[config.mk]
export PLATFORM = ihp-sg13g2
export DESIGN_NAME = spi_frame_receiver
export DESIGN_NICKNAME = d
export VERILOG_FILES = /design/src/rtl/spi_frame_receiver.sv
export SDC_FILE = /design/constraint.sdc
export NUM_CORES = 1
export LEC_CHECK = 0
export BUFFER_PORTS_ARGS = -buffer_cell sg13g2_buf_2
export CAP_MARGIN = 20
export CORE_MARGIN = 20
export CORE_UTILIZATION = 25
export CTS_CLUSTER_DIAMETER = 150
export DETAILED_ROUTE_END_ITERATION = 8
export SETUP_SLACK_MARGIN = 0.5
export SYNTH_ARGS = -nofsm -noshare
export SYNTH_HDL_FRONTEND = slang
export SYNTH_SLANG_ARGS = --single-unit
export TNS_END_PERCENT = 5
[constraint.sdc]
create_clock -name clock -period 1.85 [get_ports clock]
set_clock_uncertainty 0.1 [all_clocks]
set_input_delay 0.185 -clock clock [delete_from_list [all_inputs] [get_ports clock]]
set_output_delay 0.185 -clock clock [all_outputs]
set_load 0.01 [all_outputs]
[src/rtl/spi_frame_receiver.sv]
// SPI slave receive path: pin synchronisers, word assembly, command/payload
// framing and an output FIFO presented as a valid/ready stream.
module spi_frame_receiver #(
  parameter int DATA_W      = 8,
  parameter int LEN_W       = 16,
  parameter int FIFO_DEPTH  = 16,
  parameter int SYNC_STAGES = 2,
  parameter bit CPOL        = 1'b0,
  parameter bit CPHA        = 1'b0,
  parameter bit MSB_FIRST   = 1'b1
) (
  input  logic              clock,
  input  logic              reset,
  input  logic              spi_cs_n,
  input  logic              spi_sck,
  input  logic              spi_mosi,
  output logic [DATA_W-1:0] len_cmd,
  input  logic [LEN_W-1:0]  len_value,
  output logic              m_valid,
  input  logic              m_ready,
  output logic [DATA_W-1:0] m_data,
  output logic              m_is_cmd,
  output logic [DATA_W-1:0] m_cmd,
  output logic [LEN_W-1:0]  m_index,
  output logic              overflow,
  output logic              frame_abort,
  output logic              busy
);

  localparam int CNT_W = (DATA_W > 1) ? $clog2(DATA_W) : 1;
  localparam int PTR_W = $clog2(FIFO_DEPTH);
  localparam logic [CNT_W-1:0] LAST_BIT   = CNT_W'(DATA_W - 1);
  localparam logic [PTR_W:0]   FULL_COUNT = FIFO_DEPTH[PTR_W:0];
  // Modes 0 and 3 sample on a rising SCK edge, modes 1 and 2 on a falling one.
  localparam bit SAMPLE_LEVEL = ~(CPOL ^ CPHA);

  typedef enum logic {ST_CMD, ST_PAYLOAD} state_t;

  logic [SYNC_STAGES-1:0] cs_sync_q, cs_sync_d;
  logic [SYNC_STAGES-1:0] sck_sync_q, sck_sync_d;
  logic [SYNC_STAGES-1:0] mosi_sync_q, mosi_sync_d;
  logic                   sck_prev_q, sck_prev_d;
  logic                   cs_s, sck_s, mosi_s, sample_edge;
  logic [DATA_W-1:0]      sr_q, sr_d;
  logic [CNT_W-1:0]       bit_cnt_q, bit_cnt_d;
  logic                   word_done_q, word_done_d;
  state_t                 state_q, state_d;
  logic [DATA_W-1:0]      cmd_q, cmd_d;
  logic [LEN_W-1:0]       remaining_q, remaining_d;
  logic [LEN_W-1:0]       idx_q, idx_d;
  logic                   frame_abort_q, frame_abort_d;
  logic                   overflow_q, overflow_d;
  logic                   last_payload;
  logic                   ent_is_cmd;
  logic [DATA_W-1:0]      ent_cmd;
  logic [LEN_W-1:0]       ent_idx;
  logic [PTR_W-1:0]       wr_ptr_q, wr_ptr_d, rd_ptr_q, rd_ptr_d;
  logic [PTR_W:0]         count_q, count_d;
  logic                   full, push, pop;
  logic [DATA_W-1:0]      fifo_data_q [FIFO_DEPTH];
  logic [DATA_W-1:0]      fifo_data_d [FIFO_DEPTH];
  logic [DATA_W-1:0]      fifo_cmd_q  [FIFO_DEPTH];
  logic [DATA_W-1:0]      fifo_cmd_d  [FIFO_DEPTH];
  logic [LEN_W-1:0]       fifo_idx_q  [FIFO_DEPTH];
  logic [LEN_W-1:0]       fifo_idx_d  [FIFO_DEPTH];
  logic                   fifo_isc_q  [FIFO_DEPTH];
  logic                   fifo_isc_d  [FIFO_DEPTH];

  assign cs_s         = cs_sync_q[SYNC_STAGES-1];
  assign sck_s        = sck_sync_q[SYNC_STAGES-1];
  assign mosi_s       = mosi_sync_q[SYNC_STAGES-1];
  assign sample_edge  = !cs_s && (sck_s != sck_prev_q) && (sck_s == SAMPLE_LEVEL);
  assign last_payload = (idx_q == remaining_q - LEN_W'(1));

  always_comb begin
    cs_sync_d   = {cs_sync_q[SYNC_STAGES-2:0], spi_cs_n};
    sck_sync_d  = {sck_sync_q[SYNC_STAGES-2:0], spi_sck};
    mosi_sync_d = {mosi_sync_q[SYNC_STAGES-2:0], spi_mosi};
    sck_prev_d  = sck_s;
  end

  // Deselect throws away any partial word; a full word flags the parser next cycle.
  always_comb begin
    sr_d        = sr_q;
    bit_cnt_d   = bit_cnt_q;
    word_done_d = 1'b0;
    if (cs_s) begin
      bit_cnt_d = '0;
    end else if (sample_edge) begin
      sr_d = MSB_FIRST ? {sr_q[DATA_W-2:0], mosi_s} : {mosi_s, sr_q[DATA_W-1:1]};
      if (bit_cnt_q == LAST_BIT) begin
        bit_cnt_d   = '0;
        word_done_d = 1'b1;
      end else begin
        bit_cnt_d = bit_cnt_q + CNT_W'(1);
      end
    end
  end

  always_ff @(posedge clock) begin
    if (reset) state_q <= ST_CMD;
    else       state_q <= state_d;
  end

  always_comb begin
    state_d = state_q;
    if (word_done_q) begin
      case (state_q)
        ST_CMD:     if (len_value != '0) state_d = ST_PAYLOAD;
        ST_PAYLOAD: if (last_payload)    state_d = ST_CMD;
        default:    state_d = ST_CMD;
      endcase
    end
    if (cs_s) state_d = ST_CMD;
  end

  always_comb begin
    ent_is_cmd    = (state_q == ST_CMD);
    ent_cmd       = ent_is_cmd ? sr_q : cmd_q;
    ent_idx       = ent_is_cmd ? '0 : idx_q;
    cmd_d         = cmd_q;
    remaining_d   = remaining_q;
    idx_d         = idx_q;
    frame_abort_d = cs_s && ((bit_cnt_q != '0) || (state_q == ST_PAYLOAD));
    if (word_done_q) begin
      if (state_q == ST_CMD) begin
        cmd_d       = sr_q;
        remaining_d = len_value;
        idx_d       = '0;
      end else if (!last_payload) begin
        idx_d = idx_q + LEN_W'(1);
      end
    end
  end

  // A word finding the FIFO full is dropped unless the consumer pops in the same cycle.
  assign pop  = m_valid && m_ready;
  assign full = (count_q == FULL_COUNT);
  assign push = word_done_q && (!full || pop);

  always_comb begin
    fifo_data_d = fifo_data_q;
    fifo_cmd_d  = fifo_cmd_q;
    fifo_idx_d  = fifo_idx_q;
    fifo_isc_d  = fifo_isc_q;
    wr_ptr_d    = wr_ptr_q;
    rd_ptr_d    = rd_ptr_q;
    count_d     = count_q;
    overflow_d  = overflow_q || (word_done_q && full && !pop);
    if (push) begin
      fifo_data_d[wr_ptr_q] = sr_q;
      fifo_cmd_d[wr_ptr_q]  = ent_cmd;
      fifo_idx_d[wr_ptr_q]  = ent_idx;
      fifo_isc_d[wr_ptr_q]  = ent_is_cmd;
      wr_ptr_d              = wr_ptr_q + PTR_W'(1);
    end
    if (pop) rd_ptr_d = rd_ptr_q + PTR_W'(1);
    case ({push, pop})
      2'b10:   count_d = count_q + (PTR_W+1)'(1);
      2'b01:   count_d = count_q - (PTR_W+1)'(1);
      default: count_d = count_q;
    endcase
  end

  always_ff @(posedge clock) begin
    fifo_data_q <= fifo_data_d;
    fifo_cmd_q  <= fifo_cmd_d;
    fifo_idx_q  <= fifo_idx_d;
    fifo_isc_q  <= fifo_isc_d;
  end

  always_ff @(posedge clock) begin
    if (reset) begin
      cs_sync_q     <= '1;
      sck_sync_q    <= {SYNC_STAGES{CPOL}};
      mosi_sync_q   <= '0;
      sck_prev_q    <= CPOL;
      sr_q          <= '0;
      bit_cnt_q     <= '0;
      word_done_q   <= 1'b0;
      cmd_q         <= '0;
      remaining_q   <= '0;
      idx_q         <= '0;
      frame_abort_q <= 1'b0;
      overflow_q    <= 1'b0;
      wr_ptr_q      <= '0;
      rd_ptr_q      <= '0;
      count_q       <= '0;
    end else begin
      cs_sync_q     <= cs_sync_d;
      sck_sync_q    <= sck_sync_d;
      mosi_sync_q   <= mosi_sync_d;
      sck_prev_q    <= sck_prev_d;
      sr_q          <= sr_d;
      bit_cnt_q     <= bit_cnt_d;
      word_done_q   <= word_done_d;
      cmd_q         <= cmd_d;
      remaining_q   <= remaining_d;
      idx_q         <= idx_d;
      frame_abort_q <= frame_abort_d;
      overflow_q    <= overflow_d;
      wr_ptr_q      <= wr_ptr_d;
      rd_ptr_q      <= rd_ptr_d;
      count_q       <= count_d;
    end
  end

  // Empty FIFO presents zeros rather than stale storage.
  assign m_valid     = (count_q != '0);
  assign m_data      = m_valid ? fifo_data_q[rd_ptr_q] : '0;
  assign m_cmd       = m_valid ? fifo_cmd_q[rd_ptr_q]  : '0;
  assign m_index     = m_valid ? fifo_idx_q[rd_ptr_q]  : '0;
  assign m_is_cmd    = m_valid ? fifo_isc_q[rd_ptr_q]  : 1'b0;
  assign len_cmd     = sr_q;
  assign busy        = !cs_s;
  assign overflow    = overflow_q;
  assign frame_abort = frame_abort_q;

endmodule
# Word level (Yosys, flattened, before mapping)
# Cells that the tools add are included.
# word_totals
output_inout_bits	45
word_cells	161
ff_bits	603
in_bits	22
# classes
n_reduce_logical	23
n_addsub	7
n_eq_ne	7
order_cmp	3
bitwise_logic	5
muxes	36
# op_table
op	count
bitwise mux 128 bit	2
bitwise mux 256 bit	1
2-to-1 mux 16 bit	7
binary-select mux 16 bit (select 4 bit)	1
binary-select mux 8 bit (select 4 bit)	2
demux 16 bit (select 4 bit)	1
2-to-1 mux 8 bit	8
demux 8 bit (select 4 bit)	1
adder 16 x 1 -> 16 bit, second input constant	1
bitwise mux 16 bit	1
equality test 16 bit	1
nonzero test 16 bit	1
subtractor 16 x 1 -> 16 bit, second input constant	1
greater-or-equal comparator 5 bit, second input constant	2
inverter 4 -> 5 bit	2
one-hot mux 5 bit (2 select lines)	1
adder 4 x 1 -> 4 bit, second input constant	2
logical AND 1 bit	8
2-to-1 mux 1 bit	7
AND reduction 2 bit	3
adder 5 x 1 -> 5 bit, second input constant	1
equality test 5 bit, second input constant	1
less-than comparator 5 x 1 -> 1 bit, second input constant	1
nonzero test 5 bit	1
other kinds (18)	24

# Longest topological paths before layout
# Gate-level depths: netlist of run 1.
# logic_depth
depth_word	6
mapped_depth	12
depth_no_buf	7

# Worst setup path before layout of run 1
# OpenSTA, ideal clock, no wires.
# synth_timing
kind	reg-to-reg
from	register remaining_q[0]
to	register idx_q[10]
path_stages_with_launch	12
setup_ns	0.133
synth_period_minus_slack_ns	1.856
path_slack_ns	-0.006
path_buffers	4
t_required_ns	1.617
arrival_time_ns	1.623
cell_sequence	dfrbpq_1 > buf_16 > or4_1 > buf_8 > nor3_1 > mux2_1 > a221oi_1 > nand4_1 > buf_1 > buf_4 > o21ai_1 > nand4_1
# synth_between
elab_chain_len	4
# synth_rtl
item	line_no	text
from (decl)	49	logic [LEN_W-1:0] remaining_q, remaining_d;
from (signal assigned)	198	remaining_q <= remaining_d;
subtractor 16 x 1 -> 16 bit	73	assign last_payload = (idx_q == remaining_q - LEN_W'(1));
equality test 16 bit	73	
inequality test 2 bit (no line)	n/a	
AND reduction 2 bit (no line)	n/a	
to (signal assigned)	199	idx_q <= idx_d;
to (decl)	50	logic [LEN_W-1:0] idx_q, idx_d;
# No other way between the ends.
# A chain may end at the register's enable or synchronous reset.

# Worst setup path after layout of run 1
# layout_timing
from	register rd_ptr_q[0]
to	output port m_data[3]
# layout_between
elab_chain_len	5
# layout_rtl
item	line_no	text
from (decl)	57	logic [PTR_W-1:0] wr_ptr_q, wr_ptr_d, rd_ptr_q, rd_ptr_d;
from (signal assigned)	203	rd_ptr_q <= rd_ptr_d;
inverter 4 -> 5 bit (not written as such)	210	assign m_data = m_valid ? fifo_data_q[rd_ptr_q] : '0;
binary-select mux 8 bit (select 4 bit)	210	
2-to-1 mux 8 bit (not written as such) (2 in series)	210	
2-to-1 mux 8 bit	210	
to (decl)	21	output logic [DATA_W-1:0] m_data,
# No other way between the ends. The select of a mux whose other input is x is not followed.

==> results of run 1 <==
==> what timing repair did <==
item                                   4_1_cts  5_1_grt
pin swaps                                   28       91
setup endpoints to repair                  593      601
setup buffers                               13        9
hold buffers                                19        0
endpoints found under the hold margin       19        0
resized for setup                          148      574
==> kinds of logic (layout without fill, tap and decap cells) <==
kind of cell | after synthesis | after routing | synth area share
mux | 468 | 468 | 0.225
other cells | 1 | 603 | 0.000139
simple gates | 597 | 597 | 0.0951
buf+inv | 296 | 587 | 0.0517
flops | 603 | 603 | 0.564
xor+xnor | 26 | 26 | 0.00721
compound gates | 322 | 322 | 0.0567
==> per-stage QoR <==
stage | TNS, ps | total power, mW | hold slack (ps) | utilization
6_report | 0 | 34.7 | 86.5 | 0.334
5_1_grt | -1870 | 35.5 | 54.9 | 0.334
4_1_cts | -240 | 34.7 | 35.9 | 0.311
3_5_place_dp | -751 | 22.3 | 152 | 0.282
3_3_place_gp | -23.8 | 22.3 | 147 | 0.282
2_1_floorplan | 0 | 21.5 | 146 | -
==> cell type report <==
type / instances / area (sq um) / area share
Tie cell: 603 / 4380 / 0.0632
Multi-Input combinational cell: 1413 / 21200 / 0.305
Inverter: 20 / 116 / 0.00168
Sequential cell: 603 / 29600 / 0.427
Clock inverter: 2 / 16.3 / 0.000236
Timing Repair Buffer: 468 / 9650 / 0.139
Clock buffer: 97 / 4400 / 0.0635
==> worst reg2reg max path: cells and delay by family, from the launching register on <==
family	cells	stage delay, ps
AND/OR/NAND/NOR	4	750
AO/OA/AOI/OAI	3	390
buffers and inverters	2	210
flip-flops	1	180
==> metal layers <==
layer / routed length, microns / vias to the layer above / global-route usage
Metal1: - / 10100 / -
Metal2: 58200 / 8935 / 0.129
Metal3: 48800 / 227 / 0.0926
Metal4: 1240 / 2 / 0
Metal5: 1 / - / 0
==> worst paths after layout <==
kind / start / slack [ps] / end / cells after the start
hold reg to reg: sck_sync_q[0] / 160 / sck_sync_q[1] / 1
setup reg to reg: remaining_q[4] / 70 / idx_q[2] / 9
hold / removal: m_ready / 90 / rd_ptr_q[1] / 4
setup / recovery: rd_ptr_q[0] / 50 / m_data[3] / 7
==> power by group <==
part           internal, mW  total [mW]  switching [mW]
clock network          7.62        11.6            3.95
registers              17.8        17.8          0.0558
logic                  3.62        5.28            1.66
==> state kept, by name (all words and copies together) (netlist names) <==
register / count
mosi_sync_q: 2
cs_sync_q: 2
fifo_cmd_q: 128
remaining_q: 16
fifo_isc_q: 16
state_q: 1
idx_q: 16
word_done_q: 1
wr_ptr_q: 4
cmd_q: 8
frame_abort: 1
fifo_idx_q: 256
sck_sync_q: 2
sck_prev_q: 1
count_q: 5
len_cmd: 8
rd_ptr_q: 4
overflow: 1
fifo_data_q: 128
bit_cnt_q: 3
==> cell usage in the layout, fill, tap and decap left out, types with 20 or more instances in the layout <==
cell      Yosys  final
buf_8        11     91
dfrbpq_1    603    594
buf_1       155    143
mux2_1      303    303
nand2_2       0    140
nor4_1       25     22
a21oi_2       1     40
and2_2        0     21
buf_2        82     82
buf_4        26     20
nand4_1      30     30
nand2_1     247    107
o21ai_1     177    177
nor2_2        0     54
nor2_1      124     70
mux4_1      165    165
a21oi_1     133     94
and2_1       63     42
tiehi         1    603
nand3_1      38     38
buf_16        2    210
==> metrics.yaml, run 1 <==
status: "finished with violations"
failed_checks: "max-fanout violations"
drt_iter0_drc: 805
clk_latency_ps: 340
grtUsageTotal: 0.0546
die_w_microns: 498
final_nets: 3224
mappedNetlistArea_sq_um: 52400
cts_made_buffers: 93
power_density_nw_per_um2: 501
start_kind: "flip-flop"
min_path_type: "in -> reg"
worstPathCellList: "buf_16 -> buf_1 -> buf_8 -> mux4_1 -> mux4_1 -> and2_1 -> buf_2"
final-max-slew-violation-count: 0
path_buf_inv: 4
clkTransAtPathRegs_ps: 20
period_needed_ps: 1800
grt_overflow: 0
crit_type: "reg -> out"
ys_ff_latch: 603
syn_to_final_growth_pct: 32.3
crit_path_end_kind: "output pin"
vias: 19200
cp_top_family: "multiplexers"
place_hpwl_microns: 79100
gp_congestion: 0.485
cpMaxStageDelayCell: "mux4_1"
ys_types: 37
n_antenna_cell: 0
grt_first_pass_wirelength_microns: 157000
place_inst: 3066
htreeDepth: 4
cts_tree: "done"
ys.flop_type: "dfrbpq_1"
rsz0062_at_grt: "true"
worst_pin_slew_ps: 451
layout-drive-gt1-share: 0.215
hold_viol_final: 0
preCtsSetupSlack_ps: -70.4
finalSetupViolations: 0
routed_wl_microns: 108000
grt_max_degree: 17
io_buffers: 66
cts_buffer_depth: 3
finalCritPeriodShare: 0.974
cts-root-buf: "buf_16"
drv_fanout: 1
drcViolationCount: 0
wl_per_cell_microns: 33.8
ant_nets: 0
worstPathRequired_ps: 1560
io_pins: 67
vdd.ir_drop.worst_v: 0.0116
worst_slack_ps: 47.8
ys_seq_area_frac: 0.564
antenna_found_initial: 0
syn_avg_cell_area_sq_um: 22.6
cp_data_arrival_time_ps: 1520
final_area_sq_um: 69300
placed_area_sq_um: 58500
synth_largest_area_cell: "dfrbpq_1"
synth_area_leaders: "dfrbpq_1 (56%), mux4_1 (12%), mux2_1 (10%), nand2_1 (3.4%), o21ai_1 (3.1%)"
core_sq_um: 207000
crit_path_frequent_cell: "mux4_1"
synthTopCellsByCount: "dfrbpq_1 (603), mux2_1 (303), nand2_1 (247)"
slew_headroom: 0.820
synthCells: 2313
clkSinkCount: 603
initial_core_util: 0.252
dieArea_sq_um: 248000
yosys_warnings: 1
synth_top_area_share: 0.564
p_leak_nw: 9240
max-cap-violations: 0
nFillCells: 12700
fmax_ghz: 0.555
worst-path-max-fanout: 8
slowest_delay_ps: 250
stdcell_count: 3206
fp.dieH_microns: 498
first_pass_iters: 4
grt_pass1_vias: 20700
viasPerCell: 6.00
num_rows: 120
tap_cells: 0
yosysMostFrequentCell: "dfrbpq_1"
(Power assumes the default switching activity.)
==> run 2, diff against run 1 <==
--- a/config.mk
+++ b/config.mk
@@ -8,7 +8,7 @@
 export BUFFER_PORTS_ARGS = -buffer_cell sg13g2_buf_2
 export CAP_MARGIN = 20
 export CORE_MARGIN = 20
-export CORE_UTILIZATION = 25
+export CORE_UTILIZATION = 32
 export CTS_CLUSTER_DIAMETER = 150
 export DETAILED_ROUTE_END_ITERATION = 8
 export SETUP_SLACK_MARGIN = 0.5
==> constraint.sdc (replaced) <==
create_clock -name clock -period 1.8 [get_ports clock]
set_clock_uncertainty 0.1 [all_clocks]
set_input_delay 0.18 -clock clock [delete_from_list [all_inputs] [get_ports clock]]
set_output_delay 0.18 -clock clock [all_outputs]
set_load 0.01 [all_outputs]
==> run 2 against run 1 <==
The flow finishes with violations (max-fanout violations, negative setup slack); combinational power rose by 3%; via count rose by 0.59%; cell area rose by 1.2%; wire length fell by 1.4%; worst hold slack improved by 19 ps; register-to-register slack got worse by 80 ps; non-clock buffer count rose by 18; global-route usage rose by 1.5 points; critical endpoint is now m_index[14]; highest routed layer unchanged.
==> metrics.yaml, run 2 (synthesized netlist as in run 1, its figures left out) <==
status: "finished with violations"
failed_checks: "max-fanout violations, negative setup slack"
drt_iter0_drc: 895
multi_input_area_sq_um: 21400
vias: 19400
wl_per_cell_microns: 33.1
io_pins: 67
grt_pass1_vias: 20600
io_buffers: 66
max-cap-violations: 0
num_rows: 106
stdcell_count: 3223
cts-root-buf: "buf_16"
dieArea_sq_um: 198000
place_inst: 3077
gp_congestion: 0.476
grtUsageTotal: 0.0693
holdWs_ps: 106
hold_viol_final: 0
routed_wl_microns: 107000
fmax_ghz: 0.548
fp.dieH_microns: 445
final_area_sq_um: 70100
vdd.ir_drop.worst_v: 0.0128
clk_latency_ps: 350
cpMaxStageDelayCell: "mux4_1"
period_needed_ps: 1820
cts_tree: "done"
worst-path-max-fanout: 6
die_w_microns: 445
tap_cells: 0
placed_area_sq_um: 58600
ant_nets: 0
rsz0062_at_grt: "true"
cp_data_arrival_time_ps: 1540
grt_max_degree: 17
grt_first_pass_wirelength_microns: 158000
finalSetupViolations: 5
first_pass_iters: 5
worstPathRequired_ps: 1520
worstPathCellList: "buf_16 -> buf_1 -> buf_8 -> mux4_1 -> mux4_1 -> and2_1 -> buf_2"
final_common_cell: "tiehi"
drcViolationCount: 0
antenna_found_initial: 0
worst_pin_slew_ps: 379
cts_made_buffers: 93
cts_buffer_depth: 3
core_sq_um: 162000
initial_core_util: 0.323
drv_fanout: 1
clkSinkCount: 603
viasPerCell: 6.00
min_path_type: "in -> reg"
hold_path_depth: 3
final_cell_mix: "tiehi (603), dfrbpq_1 (597), mux2_1 (303)"
power_density_nw_per_um2: 510
worst_slack_ps: -24.7
finalCritPeriodShare: 1.01
final-max-slew-violation-count: 0
clkTransAtPathRegs_ps: 20
layout-drive-gt1-share: 0.235
final_core_util: 0.433
crit_type: "reg -> out"
largest_register: "fifo_idx_q"
start_kind: "flip-flop"
seqCellArea_sq_um: 29600
largest_register_ffs: 256
path_buf_inv: 4
nFillCells: 9019
cp_top_family: "multiplexers"
reg2reg_depth: 10
crit_cells: 7
slew_headroom: 0.849
p_leak_nw: 6370
n_antenna_cell: 0
final_nets: 3242
htreeDepth: 4
grt_overflow: 0
slowest_delay_ps: 280
place_hpwl_microns: 76900
reg_top3: "fifo_idx_q: 256 flops, fifo_cmd_q: 128 flops, fifo_data_q: 128 flops"
crit_path_frequent_cell: "mux4_1"
syn_to_final_growth_pct: 33.9
crit_path_end_kind: "output pin"
-- run 2: layout make-up --
cell class,instances,share of cell area
clock buffers,98,0.0634
inverters,20,0.00168
multi-input cells,1413,0.305
flip-flops and latches,603,0.422
tie cells,603,0.0624
repair buffers,486,0.146
-- run 2: per-stage QoR --
stage	setup TNS [ps]	power, mW	setup WS (ps)
final	-51.0	35.7	-24.7
after global routing	-3790	36.6	-157
after CTS	-2370	35.6	-116
after detailed placement	-34.6	23.0	-19.9
after global placement	0	23.0	6.95
after floorplan	0	22.1	30.9
-- run 2: worst min-delay path, stage by stage --
cell and delay [ps]:
buf_2 130, buf_4 150, a21oi_1 40
-- run 2: power by group --
part / switching [mW] / internal [mW]
Clock: 4.05 / 7.90
Sequential: 0.0508 / 18.3
Combinational: 1.70 / 3.75
-- run 2: layer usage --
metal / GRT usage / up-vias / routed length [microns]
Metal1: - / 10100 / -
Metal5: 0 / - / 18
Metal3: 0.115 / 319 / 48000
Metal4: 0.00190 / 11 / 2450
Metal2: 0.164 / 8925 / 56200
-- run 2: final timing paths --
kind / to / from / slack, ps
max: m_index[14] / rd_ptr_q[0] / -20
min: idx_q[15] / reset / 110
max reg2reg: idx_q[3] / remaining_q[3] / -10
min reg2reg: mosi_sync_q[1] / mosi_sync_q[0] / 160
-- run 2: timing repair --
item	CTS	global route
gates resized for setup	575	224
endpoints found under the hold margin	19	0
setup buffers	7	22
endpoints found under the setup margin	598	613
pin swaps	87	122
hold buffers	19	0
